==> config.mk <==
export PLATFORM = asap7
export DESIGN_NAME = hue_fader_flat
export DESIGN_NICKNAME = d
export VERILOG_FILES = /design/src/rtl/hue_fader_pkg.sv /design/src/rtl/hue_fader_if.sv /design/src/rtl/hue_fader_pwm_shadow.sv /design/src/rtl/hue_fader.sv /design/src/flat_wrapper.sv
export SDC_FILE = /design/constraint.sdc
export NUM_CORES = 1
export LEC_CHECK = 0
export BUFFER_PORTS_ARGS = -buffer_cell BUFx4_ASAP7_75t_R
export CELL_PAD_IN_SITES_DETAIL_PLACEMENT = 0
export CELL_PAD_IN_SITES_GLOBAL_PLACEMENT = 1
export CORE_UTILIZATION = 49
export CORNER = BC
export DETAILED_ROUTE_END_ITERATION = 10
export PLACE_DENSITY = 0.9
export SKIP_CTS_REPAIR_TIMING = 1
export SLEW_MARGIN = 20
export SYNTH_ARGS = -nofsm -noshare
export SYNTH_HDL_FRONTEND = slang
export SYNTH_HIERARCHICAL = 1
export SYNTH_MINIMUM_KEEP_SIZE = 0
export SYNTH_SLANG_ARGS = --single-unit
==> constraint.sdc <==
# times in ps, capacitances in fF
create_clock -name clk -period 440 [get_ports clk]
set_clock_uncertainty 10 [all_clocks]
set_input_delay 88 -clock clk [delete_from_list [all_inputs] [get_ports clk]]
set_output_delay 88 -clock clk [all_outputs]
set_load 0.5 [all_outputs]
==> src/rtl/hue_fader_pkg.sv <==
// Shared helpers for the hue fader: width calculations and the phase-to-channel
// ramp decode used by the sequencer.
package hue_pkg;

  localparam int DEF_NUM_CH       = 3;
  localparam int DEF_PWM_INTERVAL = 1200;
  localparam int DEF_RAMP_DIV     = 1667;

  function automatic int calc_dw(input int pwm_interval);
    return $clog2(pwm_interval + 1);
  endfunction

  function automatic int calc_pw(input int num_ch);
    return $clog2(2 * num_ch);
  endfunction

  function automatic int calc_divw(input int ramp_div);
    return (ramp_div > 1) ? $clog2(ramp_div) : 1;
  endfunction

  function automatic int calc_chw(input int num_ch);
    return (num_ch > 1) ? $clog2(num_ch) : 1;
  endfunction

  // Even phase 2k ramps channel (k+1) mod N up; odd phase 2k+1 ramps channel k down.
  function automatic int ramp_ch(input int p, input int num_ch);
    int k;
    k = p / 2;
    if ((p % 2) == 0)
      return (k + 1 == num_ch) ? 0 : k + 1;
    else
      return k;
  endfunction

  function automatic logic ramp_up(input int p);
    return ((p % 2) == 0);
  endfunction

endpackage

==> src/rtl/hue_fader_if.sv <==
// Control and observation bundle of the hue fader; the slave side is the fader.
interface hue_fader_if
  import hue_pkg::*;
#(
  parameter int NUM_CH       = DEF_NUM_CH,
  parameter int PWM_INTERVAL = DEF_PWM_INTERVAL
);
  localparam int DW = calc_dw(PWM_INTERVAL);
  localparam int PW = calc_pw(NUM_CH);

  logic                 en;
  logic                 dir;
  logic [NUM_CH-1:0]    led;
  logic [PW-1:0]        phase;
  logic [NUM_CH*DW-1:0] duty;

  modport master (output en, dir, input led, phase, duty);
  modport slave  (input en, dir, output led, phase, duty);
endinterface

==> src/rtl/hue_fader_pwm_shadow.sv <==
// One PWM channel: the duty is captured into a shadow register at the period
// boundary so a change never lands mid-period; the output bit is registered.
module pwm_shadow #(
  parameter int DW         = 11,
  parameter int RST_DUTY   = 0,
  parameter bit ACTIVE_LOW = 1'b1
) (
  input  logic          clk,
  input  logic          rst_n,
  input  logic [DW-1:0] i_pcnt,
  input  logic          i_wrap,
  input  logic [DW-1:0] i_duty,
  output logic          o_led
);
  logic [DW-1:0] r_act;
  logic          r_led;

  always_ff @(posedge clk) begin
    if (!rst_n) begin
      r_act <= DW'(RST_DUTY);
      r_led <= ACTIVE_LOW;
    end else begin
      if (i_wrap)
        r_act <= i_duty;
      r_led <= (i_pcnt < r_act) ^ ACTIVE_LOW;
    end
  end

  assign o_led = r_led;
endmodule

==> src/rtl/hue_fader.sv <==
// Colour-wheel fader: a step sequencer walks 2*NUM_CH ramp phases (forward or
// exactly reversed) and feeds per-channel period-aligned PWM generators.
module hue_fader
  import hue_pkg::*;
#(
  parameter int NUM_CH       = DEF_NUM_CH,
  parameter int PWM_INTERVAL = DEF_PWM_INTERVAL,
  parameter int RAMP_DIV     = DEF_RAMP_DIV,
  parameter bit ACTIVE_LOW   = 1'b1
) (
  input  logic        clk,
  input  logic        rst_n,
  hue_fader_if.slave  bus
);
  localparam int DW   = calc_dw(PWM_INTERVAL);
  localparam int PW   = calc_pw(NUM_CH);
  localparam int DIVW = calc_divw(RAMP_DIV);
  localparam int CHW  = calc_chw(NUM_CH);

  localparam logic [DW-1:0]   TICK_MAX = DW'(PWM_INTERVAL - 1);
  localparam logic [DW-1:0]   DUTY_MAX = DW'(PWM_INTERVAL);
  localparam logic [DIVW-1:0] DIV_MAX  = DIVW'(RAMP_DIV - 1);
  localparam logic [PW-1:0]   PH_MAX   = PW'(2 * NUM_CH - 1);

  logic [DIVW-1:0]      r_div;
  logic [DW-1:0]        r_tick;
  logic [PW-1:0]        r_phase;
  logic [DW-1:0]        r_pcnt;

  logic                 w_strobe;
  logic                 w_wrap;
  logic                 w_back;
  logic [PW-1:0]        w_prev_phase;
  logic [PW-1:0]        w_step_phase;
  logic [CHW-1:0]       w_step_ch;
  logic                 w_step_up;
  logic [NUM_CH*DW-1:0] w_duty;
  logic [NUM_CH-1:0]    w_led;

  assign w_strobe     = bus.en && (r_div == DIV_MAX);
  assign w_wrap       = (r_pcnt == TICK_MAX);
  assign w_prev_phase = (r_phase == '0) ? PH_MAX : r_phase - PW'(1);
  // Reversing out of tick 0 undoes the last step of the previous phase.
  assign w_back       = bus.dir && (r_tick == '0);
  assign w_step_phase = w_back ? w_prev_phase : r_phase;

  always_comb begin
    w_step_ch = CHW'(ramp_ch(int'(w_step_phase), NUM_CH));
    w_step_up = ramp_up(int'(w_step_phase)) ^ bus.dir;
  end

  always_ff @(posedge clk) begin
    if (!rst_n) begin
      r_div   <= '0;
      r_tick  <= '0;
      r_phase <= '0;
    end else if (bus.en) begin
      if (w_strobe) begin
        r_div <= '0;
        if (!bus.dir) begin
          if (r_tick == TICK_MAX) begin
            r_tick  <= '0;
            r_phase <= (r_phase == PH_MAX) ? '0 : r_phase + PW'(1);
          end else begin
            r_tick <= r_tick + DW'(1);
          end
        end else if (w_back) begin
          r_tick  <= TICK_MAX;
          r_phase <= w_prev_phase;
        end else begin
          r_tick <= r_tick - DW'(1);
        end
      end else begin
        r_div <= r_div + DIVW'(1);
      end
    end
  end

  // The PWM counter free-runs regardless of en so the LEDs keep refreshing.
  always_ff @(posedge clk) begin
    if (!rst_n)
      r_pcnt <= '0;
    else
      r_pcnt <= w_wrap ? '0 : r_pcnt + DW'(1);
  end

  generate
    for (genvar gi = 0; gi < NUM_CH; gi++) begin : g_ch
      logic [DW-1:0] r_duty;

      always_ff @(posedge clk) begin
        if (!rst_n) begin
          r_duty <= (gi == 0) ? DUTY_MAX : '0;
        end else if (w_strobe && (w_step_ch == CHW'(gi))) begin
          if (w_step_up) begin
            if (r_duty != DUTY_MAX)
              r_duty <= r_duty + DW'(1);
          end else if (r_duty != '0) begin
            r_duty <= r_duty - DW'(1);
          end
        end
      end

      assign w_duty[gi*DW +: DW] = r_duty;

      pwm_shadow #(
        .DW         (DW),
        .RST_DUTY   ((gi == 0) ? PWM_INTERVAL : 0),
        .ACTIVE_LOW (ACTIVE_LOW)
      ) u_pwm (
        .clk    (clk),
        .rst_n  (rst_n),
        .i_pcnt (r_pcnt),
        .i_wrap (w_wrap),
        .i_duty (r_duty),
        .o_led  (w_led[gi])
      );
    end
  endgenerate

  assign bus.duty  = w_duty;
  assign bus.led   = w_led;
  assign bus.phase = r_phase;
endmodule

==> src/flat_wrapper.sv <==
// flat-port wrapper written by rule: the top's interface ports become plain ports
module hue_fader_flat import hue_pkg::*;
#(
  parameter int NUM_CH       = DEF_NUM_CH,
  parameter int PWM_INTERVAL = DEF_PWM_INTERVAL,
  parameter int RAMP_DIV     = DEF_RAMP_DIV,
  parameter bit ACTIVE_LOW   = 1'b1
)
  (clk, rst_n, bus_en, bus_dir, bus_led, bus_phase, bus_duty);
  hue_fader_if #(.NUM_CH(NUM_CH), .PWM_INTERVAL(PWM_INTERVAL)) bus_i ();
  input  logic clk;
  input  logic rst_n;
  input wire logic [$bits(bus_i.en)-1:0] bus_en;
  input wire logic [$bits(bus_i.dir)-1:0] bus_dir;
  output wire logic [$bits(bus_i.led)-1:0] bus_led;
  output wire logic [$bits(bus_i.phase)-1:0] bus_phase;
  output wire logic [$bits(bus_i.duty)-1:0] bus_duty;
  assign bus_i.en = bus_en;
  assign bus_i.dir = bus_dir;
  assign bus_led = bus_i.led;
  assign bus_phase = bus_i.phase;
  assign bus_duty = bus_i.duty;
  hue_fader #(.NUM_CH(NUM_CH), .PWM_INTERVAL(PWM_INTERVAL), .RAMP_DIV(RAMP_DIV), .ACTIVE_LOW(ACTIVE_LOW)) u_core (.clk(clk), .rst_n(rst_n), .bus(bus_i));
endmodule
==> asap7_excerpts/config.mk <==
# From asap7/config.mk (excerpt)
# The design's config.mk overrides what is set with ?=.
export DONT_USE_CELLS          = *x1p*_ASAP7* *xp*_ASAP7*
export DONT_USE_CELLS          += SDF* ICG*
export IO_PLACER_H             ?= M4
export IO_PLACER_V             ?= M5
export MIN_ROUTING_LAYER       ?= M2
export MIN_CLK_ROUTING_LAYER   ?= M4
export MAX_ROUTING_LAYER       ?= M7
==> asap7_excerpts/tech.lef <==
# From asap7/lef/asap7_tech_1x_201209.lef (excerpt)
LAYER M2
  TYPE ROUTING ;
  DIRECTION HORIZONTAL ;
  WIDTH 0.018 ;
  PITCH 0.045 0.036 ;
END M2
LAYER M3
  TYPE ROUTING ;
  DIRECTION VERTICAL ;
  PITCH 0.036 ;
  WIDTH 0.018 ;
END M3
LAYER M4
  TYPE ROUTING ;
  DIRECTION HORIZONTAL ;
  PITCH 0.048 ;
  WIDTH 0.024 ;
END M4
LAYER M5
  TYPE ROUTING ;
  DIRECTION VERTICAL ;
  PITCH 0.048 ;
  WIDTH 0.024 ;
END M5
LAYER M6
  TYPE ROUTING ;
  DIRECTION HORIZONTAL ;
  PITCH 0.064 ;
  WIDTH 0.032 ;
END M6
LAYER M7
  TYPE ROUTING ;
  DIRECTION VERTICAL ;
  PITCH 0.064 ;
  WIDTH 0.032 ;
  TYPE ROUTING ;
  DIRECTION VERTICAL ;
END M7
# From asap7/lef/asap7sc7p5t_28_R_1x_220121a.lef (excerpt)
SITE asap7sc7p5t
  CLASS CORE ;
  SIZE 0.054 BY 0.270 ;
END asap7sc7p5t
==> asap7_excerpts/setRC.tcl <==
# From asap7/setRC.tcl (excerpt)
# Resistance in kohm and capacitance in fF, per um of wire. Final timing uses extracted values instead.
set_layer_rc -layer M2 -resistance 4.62311E-02 -capacitance 1.84542E-01
set_layer_rc -layer M3 -resistance 3.63251E-02 -capacitance 1.53955E-01
set_layer_rc -layer M4 -resistance 2.03083E-02 -capacitance 1.89434E-01
set_layer_rc -layer M5 -resistance 1.93005E-02 -capacitance 1.71593E-01
set_layer_rc -layer M6 -resistance 1.18619E-02 -capacitance 1.76146E-01
set_layer_rc -layer M7 -resistance 1.25311E-02 -capacitance 1.47030E-01
set_wire_rc -signal -resistance 3.23151E-02 -capacitance 1.73323E-01
set_wire_rc -clock -resistance 5.13971E-02 -capacitance 1.44549E-01
==> asap7_excerpts/cells.lib <==
/* Excerpt of the cell library that the flow read, with its values unchanged. It holds, for a
   selection of cell families, the type with the most total area after synthesis (run 1). Some cells
   of the worst setup path after synthesis (run 1) are included. Some of that path's arcs have their
   delay table, with only the index points near the path's slews and loads. Where several tables fit
   an arc's edges, the slowest sets its delay; tables that set no delay on this path are left out.
   Units and nominal conditions, the same in each file, are given once. Other cells, attributes and
   tables are omitted. */
/* asap7/lib/NLDM/asap7sc7p5t_AO_RVT_FF_nldm_211120.lib.gz */
library (asap7sc7p5t_AO_RVT_FF_nldm_211120) {
  delay_model : table_lookup;
  capacitive_load_unit (1,ff);
  leakage_power_unit : "1pW";
  time_unit : "1ps";
  voltage_unit : "1V";
  nom_temperature : 0;
  nom_voltage : 0.77;
  operating_conditions (PVT_0P77V_0C) {
    process : 1;
    temperature : 0;
    voltage : 0.77;
  }
  lu_table_template (delay_template_7x7_x1) {
    variable_1 : input_net_transition;
    variable_2 : total_output_net_capacitance;
  }
  cell (AO21x1_ASAP7_75t_R) {
    area : 0.08748;
    pin (Y) {
      direction : output;
      function : "(A1 * A2) + (B)";
      timing () {
        related_pin : "A2";
        timing_sense : positive_unate;
        timing_type : combinational;
        cell_fall (delay_template_7x7_x1) {
          index_1 ("5, 10");
          index_2 ("0.72, 1.44, 2.88");
          values ( \
            "13.5205, 15.6911, 19.4653", \
            "14.8948, 17.0571, 20.8193" \
          );
        }
      }
    }
    pin (A1) {
      direction : input;
      capacitance : 0.620008;
    }
    pin (A2) {
      direction : input;
      capacitance : 0.634173;
    }
    pin (B) {
      direction : input;
      capacitance : 0.634463;
    }
  }
}
/* asap7/lib/NLDM/asap7sc7p5t_INVBUF_RVT_FF_nldm_220122.lib.gz */
library (asap7sc7p5t_INVBUF_RVT_FF_nldm_211120) {
  lu_table_template (delay_template_7x7_x1) {
    variable_1 : input_net_transition;
    variable_2 : total_output_net_capacitance;
  }
  cell (BUFx6f_ASAP7_75t_R) {
    area : 0.1458;
    pin (Y) {
      direction : output;
      function : "A";
      timing () {
        related_pin : "A";
        timing_sense : positive_unate;
        timing_type : combinational;
        cell_rise (delay_template_7x7_x1) {
          index_1 ("10, 20");
          index_2 ("5.76, 11.52");
          values ( \
            "14.4453, 17.3573", \
            "17.0001, 19.9247" \
          );
        }
      }
    }
    pin (A) {
      direction : input;
      capacitance : 1.33316;
    }
  }
  cell (INVx3_ASAP7_75t_R) {
    area : 0.0729;
    pin (Y) {
      direction : output;
      function : "!A";
      timing () {
        related_pin : "A";
        timing_sense : negative_unate;
        timing_type : combinational;
        cell_rise (delay_template_7x7_x1) {
          index_1 ("20, 40, 80");
          index_2 ("5.76, 11.52");
          values ( \
            "13.0249, 18.538", \
            "17.4437, 24.6843", \
            "23.4641, 32.9358" \
          );
        }
      }
    }
    pin (A) {
      direction : input;
      capacitance : 1.95945;
    }
  }
}
/* asap7/lib/NLDM/asap7sc7p5t_OA_RVT_FF_nldm_211120.lib.gz */
library (asap7sc7p5t_OA_RVT_FF_nldm_211120) {
  cell (OA211x2_ASAP7_75t_R) {
    area : 0.11664;
    leakage_power () {
      value : 109.87;
    }
    pin (Y) {
      direction : output;
      function : "(A1 * B * C) + (A2 * B * C)";
    }
    pin (A1) {
      direction : input;
      capacitance : 0.541166;
    }
    pin (A2) {
      direction : input;
      capacitance : 0.570419;
    }
    pin (B) {
      direction : input;
      capacitance : 0.437017;
    }
    pin (C) {
      direction : input;
      capacitance : 0.447261;
    }
  }
}
/* asap7/lib/NLDM/asap7sc7p5t_SIMPLE_RVT_FF_nldm_211120.lib.gz */
library (asap7sc7p5t_SIMPLE_RVT_FF_nldm_250407) {
  lu_table_template (delay_template_7x7) {
    variable_1 : input_net_transition;
    variable_2 : total_output_net_capacitance;
  }
  cell (AND2x2_ASAP7_75t_R) {
    area : 0.08748;
    cell_leakage_power : 91.3895;
    leakage_power () {
      value : 91.3895;
    }
    pin (Y) {
      direction : output;
      function : "(A * B)";
    }
    pin (A) {
      direction : input;
      capacitance : 0.565527;
    }
    pin (B) {
      direction : input;
      capacitance : 0.577011;
    }
  }
  cell (FAx1_ASAP7_75t_R) {
    area : 0.20412;
    pin (CON) {
      direction : output;
      function : "(!A * !B) + (!A * !CI) + (!B * !CI)";
      timing () {
        related_pin : "CI";
        timing_sense : negative_unate;
        timing_type : combinational;
        when : "(A * !B)";
        cell_fall (delay_template_7x7) {
          index_1 ("10, 20, 40, 80");
          index_2 ("2.88, 5.76, 11.52");
          values ( \
            "21.48, 33.2613, 56.6808", \
            "24.4997, 36.3204, 59.7828", \
            "30.4684, 42.4802, 65.9482", \
            "38.8998, 53.9053, 78.3794" \
          );
        }
      }
    }
    pin (SN) {
      direction : output;
      function : "(A * B * !CI) + (A * !B * CI) + (!A * B * CI) + (!A * !B * !CI)";
    }
    pin (A) {
      direction : input;
      capacitance : 2.04328;
    }
    pin (B) {
      direction : input;
      capacitance : 2.24198;
    }
    pin (CI) {
      direction : input;
      capacitance : 1.65129;
    }
  }
  cell (NAND2x1_ASAP7_75t_R) {
    area : 0.08748;
    cell_leakage_power : 73.0228;
    leakage_power () {
      value : 73.0228;
    }
    pin (Y) {
      direction : output;
      function : "(!A) + (!B)";
    }
    pin (A) {
      direction : input;
      capacitance : 1.07898;
    }
    pin (B) {
      direction : input;
      capacitance : 1.08055;
    }
  }
  cell (OR3x1_ASAP7_75t_R) {
    area : 0.08748;
    cell_leakage_power : 72.8067;
    leakage_power () {
      value : 72.8067;
    }
    pin (Y) {
      direction : output;
      function : "(A) + (B) + (C)";
    }
    pin (A) {
      direction : input;
      capacitance : 0.653695;
    }
    pin (B) {
      direction : input;
      capacitance : 0.613187;
    }
    pin (C) {
      direction : input;
      capacitance : 0.646268;
    }
  }
  cell (OR5x1_ASAP7_75t_R) {
    area : 0.11664;
    pin (Y) {
      direction : output;
      function : "(A) + (B) + (C) + (D) + (E)";
      timing () {
        related_pin : "E";
        timing_sense : positive_unate;
        timing_type : combinational;
        cell_fall (delay_template_7x7) {
          index_1 ("20, 40, 80, 160");
          index_2 ("0.72, 1.44");
          values ( \
            "33.7983, 36.968", \
            "36.176, 39.3605", \
            "39.1863, 42.4702", \
            "43.464, 46.8916" \
          );
        }
      }
    }
    pin (A) {
      direction : input;
      capacitance : 0.56734;
    }
    pin (B) {
      direction : input;
      capacitance : 0.522478;
    }
    pin (C) {
      direction : input;
      capacitance : 0.520474;
    }
    pin (D) {
      direction : input;
      capacitance : 0.52088;
    }
    pin (E) {
      direction : input;
      capacitance : 0.561649;
    }
  }
}
/* asap7/lib/NLDM/asap7sc7p5t_SEQ_RVT_FF_nldm_220123.lib */
library (asap7sc7p5t_SEQ_RVT_FF_nldm_220123) {
  cell (DFFHQNx1_ASAP7_75t_R) {
    area : 0.2916;
    leakage_power () {
      value : 150.698;
    }
    pin (QN) {
      direction : output;
      function : "IQN";
    }
    pin (CLK) {
      direction : input;
      capacitance : 0.52201;
    }
    pin (D) {
      direction : input;
      capacitance : 0.62135;
    }
    ff (IQN,IQNN) {
      clocked_on : "CLK";
      next_state : "!D";
    }
  }
}
; The excerpt's cells in the synthesized netlist (run 1)
[synth_cells_by_type]
columns = cell, count, total_area_um2
row1 = DFFHQNx1, 105, 30.618
row2 = NAND2x1, 67, 5.861
row3 = OA211x2, 45, 5.249
row4 = OR3x1, 46, 4.024
row5 = AND2x2, 43, 3.762
row6 = AO21x1, 24, 2.100
row7 = OR5x1, 9, 1.050
row8 = FAx1, 3, 0.612
row9 = BUFx6f, 4, 0.583
row10 = INVx3, 1, 0.073
row11 = other types (33), 454, 45.621
row12 = total, 801, 99.552

; Worst setup path after synthesis (run 1), arc by arc
; Ideal clock, no wire load.
[synth_launch]
path_kind = input -> register
input_arrival_ps = 88.0
[synth_arcs]
columns = cell, pins, edge_in_out, input_transition_ps, fanout, output_load_fF, cell_delay_ps
row1 = AND4x2, D -> Y, rise -> rise, 0.0, 7, 5.66, 34.1
row2 = AND4x1, C -> Y, rise -> rise, 25.1, 1, 1.33, 26.5
row3 = BUFx6f, A -> Y, rise -> rise, 14.5, 8, 6.97, 16.2
row4 = AOI21x1, B -> Y, rise -> fall, 10.5, 5, 4.52, 13.9
row5 = INVx3, A -> Y, fall -> rise, 29.3, 8, 6.83, 16.2
row6 = BUFx3, A -> Y, rise -> rise, 20.4, 12, 13.43, 27.5
row7 = FAx1, CI -> CON, rise -> fall, 29.9, 6, 4.57, 34.4
row8 = OR5x1, E -> Y, fall -> fall, 53.2, 2, 1.21, 39.3
row9 = OR4x1, D -> Y, fall -> fall, 14.4, 1, 0.55, 26.3
row10 = AND2x2, A -> Y, fall -> fall, 9.0, 2, 1.73, 16.6
row11 = OR3x1, C -> Y, fall -> fall, 8.0, 1, 0.63, 20.0
row12 = AO21x1, A2 -> Y, fall -> fall, 8.6, 1, 0.62, 14.2
[synth_capture]
arrival_time_ps = 373.2
required_time_ps = 421.5
slack_ps = 48.3

==> results.cfg, run 1 <==
[run_status]
outcome = finished, final reports clean

[timing]
slew_headroom_pct = 40.77
hold_viol_final = 0
worstMarginPinSlew_ps = 189.5
fmax_ghz = 2.748
setup_viol = 0
final_min_period_over_clock_period_pct = 82.69
rsz0062_at_grt = no
fin_setup_tns_ps = 0
drv_slew = 0
fin_crit_ps = 363.8
layout_setup_ws_ps = 76.15

[cells_and_area]
area_delta_synth_final_pct = 5.536
drive_above_1_share_pct = 31.36
antennaDiodeCount = 0
most-common-layout-cells = 105 x DFFHQNx1, 83 x INVx1, 67 x NAND2x1, 51 x BUFx4, 46 x OR3x1
postLayoutCoreUtil_pct = 52.69
fin_nets = 812
final_common_cell = DFFHQNx1

[clocking]
cts_buffer_depth = 2
clkTransAtPathRegs_ps = 26
insertion_delay_ps = 52
cts_sinks = 105
cts_buffers = 9
cts.htree.levels = 3
cts_root_buf = BUFx4
cts_tree = built

[drt]
drc_errors = 0
wl_per_cell_microns = 2.016
drt_iter0_drc = 206
ant_nets = 0
dr_wl_m3_microns = 923
routed_wl_mm = 1.843
dr_wl_m4_microns = 109
dr.pass1.iters = 4
wl_m2_microns = 780
dr_total_vias = 7047
vias_per_cell = 7.710

[pwr]
p_comb_share_pct = 8.2
pwr-share-seq_pct = 57.4
leakagePower_nw = 71.89
clkPwrFrac_pct = 34.4
p_switching_w = 0.0001811
ir_worst_vdd_v = 0.002362
power_switching_share_pct = 28.77
power.internal_w = 0.0004481
power_density_mw_per_mm2 = 5989

[floorplanning]
std_cell_rows = 52
die_w_microns = 16.25
dieArea_sq_um = 264.2
ios = 43
core_sq_um = 199.4
die_h_microns = 16.25
start_util_pct = 49.93

[yosys]
yosys_warnings = 36
netlist_area_sq_um = 99.55
synth_seq_area_share_pct = 30.76
syn-num-nets = 808
synth_cell_types = 43
yosys_register_bits = 105
synth_cells = 801
avgSynthCellArea_sq_um = 0.1243

[critical_path]
crit_start = u_core/bus.phase[0]$_SDFFE_PN0P_
cp.arrival_ps = 407
start_kind = flop
rr_startpoint = u_core/bus.phase[0]$_SDFFE_PN0P_
path_class = flop to flop
path_max_fanout = 23
critPathRequiredTime_ps = 483
worst_setup_path_end_kind = flop

[placement]
pre_cts_ws_ps = 30.27
hpwlAfterDp_mm = 1.311
routabilityCongestion = 0.5572
port_buffers = 42

[min_path]
hold_path.class = flop to flop
min_from = u_core/r_div[3]$_SDFFE_PN0P_

[global_routing]
grt_pass1_vias = 6116
grt_pass1_wl_mm = 2.973
grt_usage_pct = 8.478
grt_overflow = 0
grt_start_max_net_pins = 88

[run]
cap_violations = 0
==> routing by layer <==
metal,GRT usage [%],share of wire (%)
M2,20.06,42
M3,17.29,50
M4,2.366,5.9
M5,1.344,1.5
M6,0,0.054
M7,0,0
==> final cells by class <==
| cell class | instances | area [sq um] |
|---|---|---|
| Tap cell | 104 | 3.033 |
| Timing Repair Buffer | 49 | 4.899 |
| Clock inverter | 7 | 1.254 |
| Sequential cell | 105 | 30.62 |
| Multi-Input combinational cell | 556 | 60.64 |
| Clock buffer | 9 | 0.9185 |
| Inverter | 84 | 3.703 |
| Fill cell | 1037 | 94.33 |
==> registers in the layout, indices dropped and copies added, names as in the netlist <==
| signal | cells |
|---|---|
| u_core/g_ch.r_duty | 33 |
| u_core/g_ch.u_pwm/r_act | 33 |
| u_core/r_div | 11 |
| u_core/r_pcnt | 11 |
| u_core/r_tick | 11 |
| u_core/bus.phase | 3 |
| u_core/g_ch.u_pwm/o_led | 3 |
==> Yosys cell counts (all sizes together) <==
cell type	number	area share, %
AND2	43	3.8
AND3	43	3.8
AND4	34	3.5
AND5	7	0.82
AO21	28	2.5
AO211	7	1.6
AO22	8	1.1
AO221	5	0.73
AO31	2	0.47
AO32	5	0.59
AOI21	15	1.8
AOI211	7	1.2
AOI22	2	0.29
BUF	56	4.6
DFFHQN	105	31
FA	3	0.62
INV	84	3.7
MAJ	6	0.79
NAND2	67	5.9
NAND3	3	0.48
NOR2	12	1.1
NOR3	3	0.48
OA21	24	2.5
OA211	45	5.3
OA22	7	1.0
OA221	1	0.23
OAI21	30	3.5
OR2	17	1.5
OR3	47	4.1
OR4	37	3.8
OR5	9	1.1
XNOR2	22	3.6
XOR2	17	2.9
==> critical path, stage by stage, from the launching register on <==
cell and delay (ps):
DFFHQNx1 75, XOR2x2 38, AND4x1 18, AOI21x1 15, INVx3 26, FAx1 51
AND4x1 31, NAND2x1 9, OR5x1 33, AND2x2 16, OR3x1 20, AO21x1 15
==> cells by family after synthesis <==
logic type	share of synthesized area [%]
adders and majority gates	1.406
AOI/OAI and AO/OA	22.79
and+or+nand+nor	30.29
xor gates and xnor gates	6.429
buffers and inverters	8.333
DFF	30.76
==> per-stage QoR <==
| step | area, sq um | hold WS (ps) | power [W] | std cells |
|---|---|---|---|---|
| after floorplan | 99.55 | 35.55 | 0.0004235 | 801 |
| after global placement | 102.9 | 37.25 | 0.0004272 | 898 |
| after detailed placement | 102.9 | 37.46 | 0.0004274 | 898 |
| after CTS | 105.1 | 38.03 | 0.0006328 | 914 |
| after global routing | 105.1 | 40.30 | 0.0006440 | 914 |
| final | 105.1 | 38.03 | 0.0006293 | 914 |
==> power by group through the flow <==
stage | sequential, W | combinational [W] | clock (W)
after global routing | 0.000361 | 0.0000538 | 0.000229
final | 0.000361 | 0.0000517 | 0.000216
after global placement | 0.000376 | 0.0000513 | 0
after detailed placement | 0.000376 | 0.0000515 | 0
after floorplan | 0.000376 | 0.0000479 | 0
after CTS | 0.000361 | 0.0000516 | 0.000220
==> worst paths after layout <==
path	end	slack, ps	cells after the start
max	u_core/g_ch[0].r_duty[10]$_SDFFE_PN1P_	76	11
min	u_core/r_div[3]$_SDFFE_PN0P_	38	2
max reg2reg	u_core/g_ch[0].r_duty[10]$_SDFFE_PN1P_	76	11
min reg2reg	u_core/r_div[3]$_SDFFE_PN0P_	38	2
Power figures use the tool's default switching activity.
==> run 2: changes to the inputs <==
==> constraint.sdc (replaced) <==
# times in ps, capacitances in fF
create_clock -name clk -period 340 [get_ports clk]
set_clock_uncertainty 10 [all_clocks]
set_input_delay 68 -clock clk [delete_from_list [all_inputs] [get_ports clk]]
set_output_delay 68 -clock clk [all_outputs]
set_load 0.5 [all_outputs]
==> results.cfg, run 2 (synthesis results as in run 1) <==
[run_status]
outcome = finished, final reports clean

[timing]
fin_setup_tns_ps = 0
final_min_period_over_clock_period_pct = 91.40
setup_viol = 0
drv_slew = 0
slew_headroom_pct = 58.50
fin_crit_ps = 310.7
worstMarginPinSlew_ps = 132.8
hold_viol_final = 0
rsz0062_at_grt = no
hold_slack_ps = 29.44
fmax_ghz = 3.218

[min_path]
hold_path.class = input port to flop

[critical_path]
start_kind = flop
crit_buf_inv = 1
max_stage_delay_ps = 52
path_cells = AND4x1 > AND4x1 > AOI21x1 > INVx3 > FAx1 > OR5x1 > OR4x1 > AND2x2 > OR3x1 > AO21x1
worst_setup_path_end_kind = flop
cpMaxStageDelayCell = DFFHQNx1
path_class = flop to flop
path_max_fanout = 7
path_delay_family = simple AND/OR/NAND/NOR gates
cp.arrival_ps = 354
critPathRequiredTime_ps = 383
crit_top_cell = AND4x1

[global_routing]
m2_usage_pct = 20.66
use_m3_pct = 18.58
grt_start_max_net_pins = 59
use_m4_pct = 1.786
grt_usage_pct = 8.843
grt_overflow = 0
grt-busiest-layer = M2
grt_pass1_vias = 6568
grt_pass1_wl_mm = 3.138

[drt]
dr_total_vias = 7193
ant_nets = 0
routed_wl_mm = 1.918
vias_per_cell = 7.693
drt_iter0_drc = 283
wl_per_cell_microns = 2.051
drc_errors = 0
dr.pass1.iters = 5

[floorplanning]
die_w_microns = 16.25
core_sq_um = 199.4
std_cell_rows = 52
ios = 43
die_h_microns = 16.25
dieArea_sq_um = 264.2
start_util_pct = 49.93

[cells_and_area]
fin_nets = 833
most-common-layout-cells = 105 x DFFHQNx1, 83 x INVx1, 67 x NAND2x1, 51 x BUFx4, 46 x OR3x1
final_common_cell = DFFHQNx1
seqCellArea_sq_um = 30.62
reg_top3 = u_core/g_ch.r_duty: 33 flops, u_core/g_ch.u_pwm/r_act: 33 flops
drive_above_1_share_pct = 33.09
n_fill_cell = 1094
multi_input_area_sq_um = 60.64
postLayoutCoreUtil_pct = 54.03
antennaDiodeCount = 0
stdcell_area_sq_um = 107.7
area_delta_synth_final_pct = 8.217

[pwr]
p_comb_share_pct = 8.5
power_density_mw_per_mm2 = 7948
pwr-share-seq_pct = 54.6
clkPwrFrac_pct = 37.0
finalPower_w = 0.0008563
leakagePower_nw = 75.06
p_switching_w = 0.0002187
power_switching_share_pct = 25.54
ir_worst_vdd_v = 0.002613
power.internal_w = 0.0006375

[clocking]
insertion_delay_ps = 52
cts_buffer_depth = 2
cts_sinks = 105
cts_root_buf = BUFx4
cts.htree.levels = 3
clkTransAtPathRegs_ps = 24
cts_buffers = 9
cts_tree = built

[placement]
port_buffers = 42
hpwlAfterDp_mm = 1.395
placed_area_sq_um = 105.0
routabilityCongestion = 0.5671

[run]
cap_violations = 0
run 2: cell types whose count changed in the layout (fill, tap and decap cells not counted), sizes merged:
cell,before,now
CKINVDC,2,3
INV,89,85
BUF,58,82
run 2: final cells by class:
type	count	share of cell area, %
flip-flops and latches	105	28.42
clock buffers	12	1.583
multi-input cells	556	56.29
repair buffers	70	6.469
well taps	104	2.815
inverters	84	3.438
clock inverters	4	0.9880
run 2: routing by layer:
| metal | wire length [microns] | part of all wire, % | vias to the layer above |
|---|---|---|---|
| M1 | - | - | 2872 |
| M2 | 777 | 41 | 3995 |
| M3 | 994 | 52 | 290 |
| M4 | 112 | 5.8 | 36 |
| M5 | 33 | 1.7 | 0 |
| M6 | 0 | 0 | 0 |
| M7 | 0 | 0 | - |
run 2: worst paths after layout:
check                           startpoint                                     end  slack [ps]  cells after the start
max reg2reg  u_core/r_tick[2]$_SDFFE_PN0P_  u_core/g_ch[0].r_duty[10]$_SDFFE_PN1P_          29                     10
max          u_core/r_tick[2]$_SDFFE_PN0P_  u_core/g_ch[0].r_duty[10]$_SDFFE_PN1P_          29                     10
min reg2reg   u_core/r_div[3]$_SDFFE_PN0P_            u_core/r_div[3]$_SDFFE_PN0P_          39                      2
min                                 bus_en            u_core/r_div[9]$_SDFFE_PN0P_          29                      3
run 2: tightest hold or removal path, delay by kind of cell:
kind | cells | cell delay, ps
buf+inv | 1 | 17
simple gates | 1 | 12
compound gates | 1 | 7
run 2: through the flow:
stage,std cells,setup WS (ps)
after floorplan,801,-18.45
after global placement,919,6.875
after global routing,935,18.37
final,935,29.26
after detailed placement,919,4.112
after CTS,935,29.99
run 2: power by group through the flow:
stage	logic, W	clock network, W	registers, W
2_1_floorplan	0.0000638	0	0.000486
3_3_place_gp	0.0000719	0	0.000486
3_5_place_dp	0.0000721	0	0.000486
4_1_cts	0.0000723	0.000320	0.000467
5_1_grt	0.0000755	0.000332	0.000468
6_report	0.0000725	0.000317	0.000467
==> run 3: changes to the inputs <==
--- a/config.mk
+++ b/config.mk
@@ -11,6 +11,7 @@
 export CORE_UTILIZATION = 49
 export CORNER = BC
 export DETAILED_ROUTE_END_ITERATION = 10
+export GPL_TIMING_DRIVEN = 0
 export PLACE_DENSITY = 0.9
 export SKIP_CTS_REPAIR_TIMING = 1
 export SLEW_MARGIN = 20
==> constraint.sdc (replaced) <==
# times in ps, capacitances in fF
create_clock -name clk -period 340 [get_ports clk]
set_clock_uncertainty 10 [all_clocks]
set_input_delay 51 -clock clk [delete_from_list [all_inputs] [get_ports clk]]
set_output_delay 51 -clock clk [all_outputs]
set_load 0.5 [all_outputs]
==> results.cfg, run 3 (synthesis results as in run 1) <==
[run_status]
outcome = finished, final reports clean

[drt]
dr_wl_m3_mm = 1.088
wl_m2_microns = 816
drc_errors = 0
dr_total_vias = 7634
dr.pass1.iters = 4
ant_nets = 0
dr_wl_m4_microns = 146
drt_iter0_drc = 172
wl_per_cell_microns = 2.070
routed_wl_mm = 2.078
vias_per_cell = 7.604
dr.max_layer_used = M5

[clocking]
cts_sinks = 105
cts_buffers = 9
cts.htree.levels = 3
clkTransAtPathRegs_ps = 25
insertion_delay_ps = 52
cts_root_buf = BUFx4
cts_tree = built
cts_buffer_depth = 2

[critical_path]
worst_setup_path_end_kind = flop
crit_start = u_core/r_tick[0]$_SDFFE_PN0P_
path_class = flop to flop
critPathRequiredTime_ps = 373
rr_startpoint = u_core/r_tick[0]$_SDFFE_PN0P_
path_max_fanout = 7
cp.arrival_ps = 372
start_kind = flop

[cells_and_area]
fin_cells = 1004
n_fill_cell = 1092
postLayoutCoreUtil_pct = 57.14
final_common_cell = DFFHQNx1
area_delta_synth_final_pct = 14.44
fin_nets = 902
reg_top3 = u_core/g_ch.r_duty: 33 flops, u_core/g_ch.u_pwm/r_act: 33 flops
antennaDiodeCount = 0
drive_above_1_share_pct = 38.67
most-common-layout-cells = 103 x DFFHQNx1, 83 x INVx1, 67 x NAND2x1, 52 x BUFx4

[placement]
hpwlAfterDp_mm = 1.492
placedCellCount = 947
routabilityCongestion = 0.5646
port_buffers = 42

[run]
cap_violations = 0

[floorplanning]
die_w_microns = 16.25
start_util_pct = 49.93
ios = 43
dieArea_sq_um = 264.2
std_cell_rows = 52
core_sq_um = 199.4
die_h_microns = 16.25

[timing]
drv_slew = 0
setup_viol = 0
hold_viol_final = 0
slew_headroom_pct = 74.28
worstMarginPinSlew_ps = 82.31
final_min_period_over_clock_period_pct = 99.46
rsz0062_at_grt = yes
fin_setup_tns_ps = 0
fmax_ghz = 2.957
fin_crit_ps = 338.2

[pwr]
power_density_mw_per_mm2 = 7864
finalPower_w = 0.0008959
ir_worst_vdd_v = 0.003860
leakagePower_nw = 83.26

[global_routing]
grt_usage_pct = 9.365
grt_overflow = 0
grt_start_max_net_pins = 20
grt_pass1_vias = 6589
grt_pass1_wl_mm = 3.256

[min_path]
hold_path.class = input port to flop
min_from = bus_en
==> run 3: metal layers <==
metal	GRT usage, %	vias up
M2	21.93	4234
M7	0	-
M4	2.336	33
M3	19.55	360
M5	1.437	0
M1	-	3007
M6	0	0
==> run 3: report_power, final <==
| group | switching (W) | internal [W] |
|---|---|---|
| clock network | 0.000186 | 0.000157 |
| logic | 0.0000445 | 0.0000407 |
| registers | 0.00000280 | 0.000464 |
| total | 0.000233 | 0.000662 |
==> run 3: final cells by class <==
| type | instances | area [sq um] | area share (%) |
|---|---|---|---|
| inverter | 84 | 3.703 | 3.251 |
| multi-input combinational | 556 | 60.78 | 53.35 |
| tap | 104 | 3.033 | 2.662 |
| clock buffer | 12 | 1.823 | 1.600 |
| clock inverter | 4 | 1.137 | 0.9982 |
| sequential | 105 | 30.65 | 26.90 |
| buffer | 56 | 4.913 | 4.313 |
| timing repair buffer | 83 | 7.888 | 6.923 |
==> run 3: stage by stage <==
| stage | worst slack, ps | hold WS (ps) | area (sq um) |
|---|---|---|---|
| floorplan | -4.255 | 35.55 | 99.76 |
| global placement | -52.48 | 37.06 | 107.1 |
| detailed placement | -52.23 | 37.71 | 107.1 |
| CTS | -29.29 | 9.383 | 110.0 |
| global route | -7.874 | 9.547 | 113.9 |
| finish | 1.843 | 12.02 | 113.9 |
==> run 3: path summary, 6_finish.rpt <==
check,end,slack (ps),cells after the start
hold / removal,u_core/r_div[9]$_SDFFE_PN0P_,12,3
setup / recovery,u_core/g_ch[1].r_duty[8]$_SDFFE_PN0P_,2,14
setup reg to reg,u_core/g_ch[1].r_duty[8]$_SDFFE_PN0P_,2,14
hold reg to reg,u_core/r_div[3]$_SDFFE_PN0P_,39,2
==> run 3: worst max-delay path, cell delays in order, from the launching register on <==
cell and delay (ps):
DFFHQNx1 42, BUFx6f 15, AND4x1 22, BUFx6f 16, AND4x1 25, BUFx6f 14
AOI21x1 11, INVx3 15, BUFx12f 16, FAx1 25, OR4x1 37, OR5x1 34
OA21x2 15, OAI21x1 9, AND3x1 18
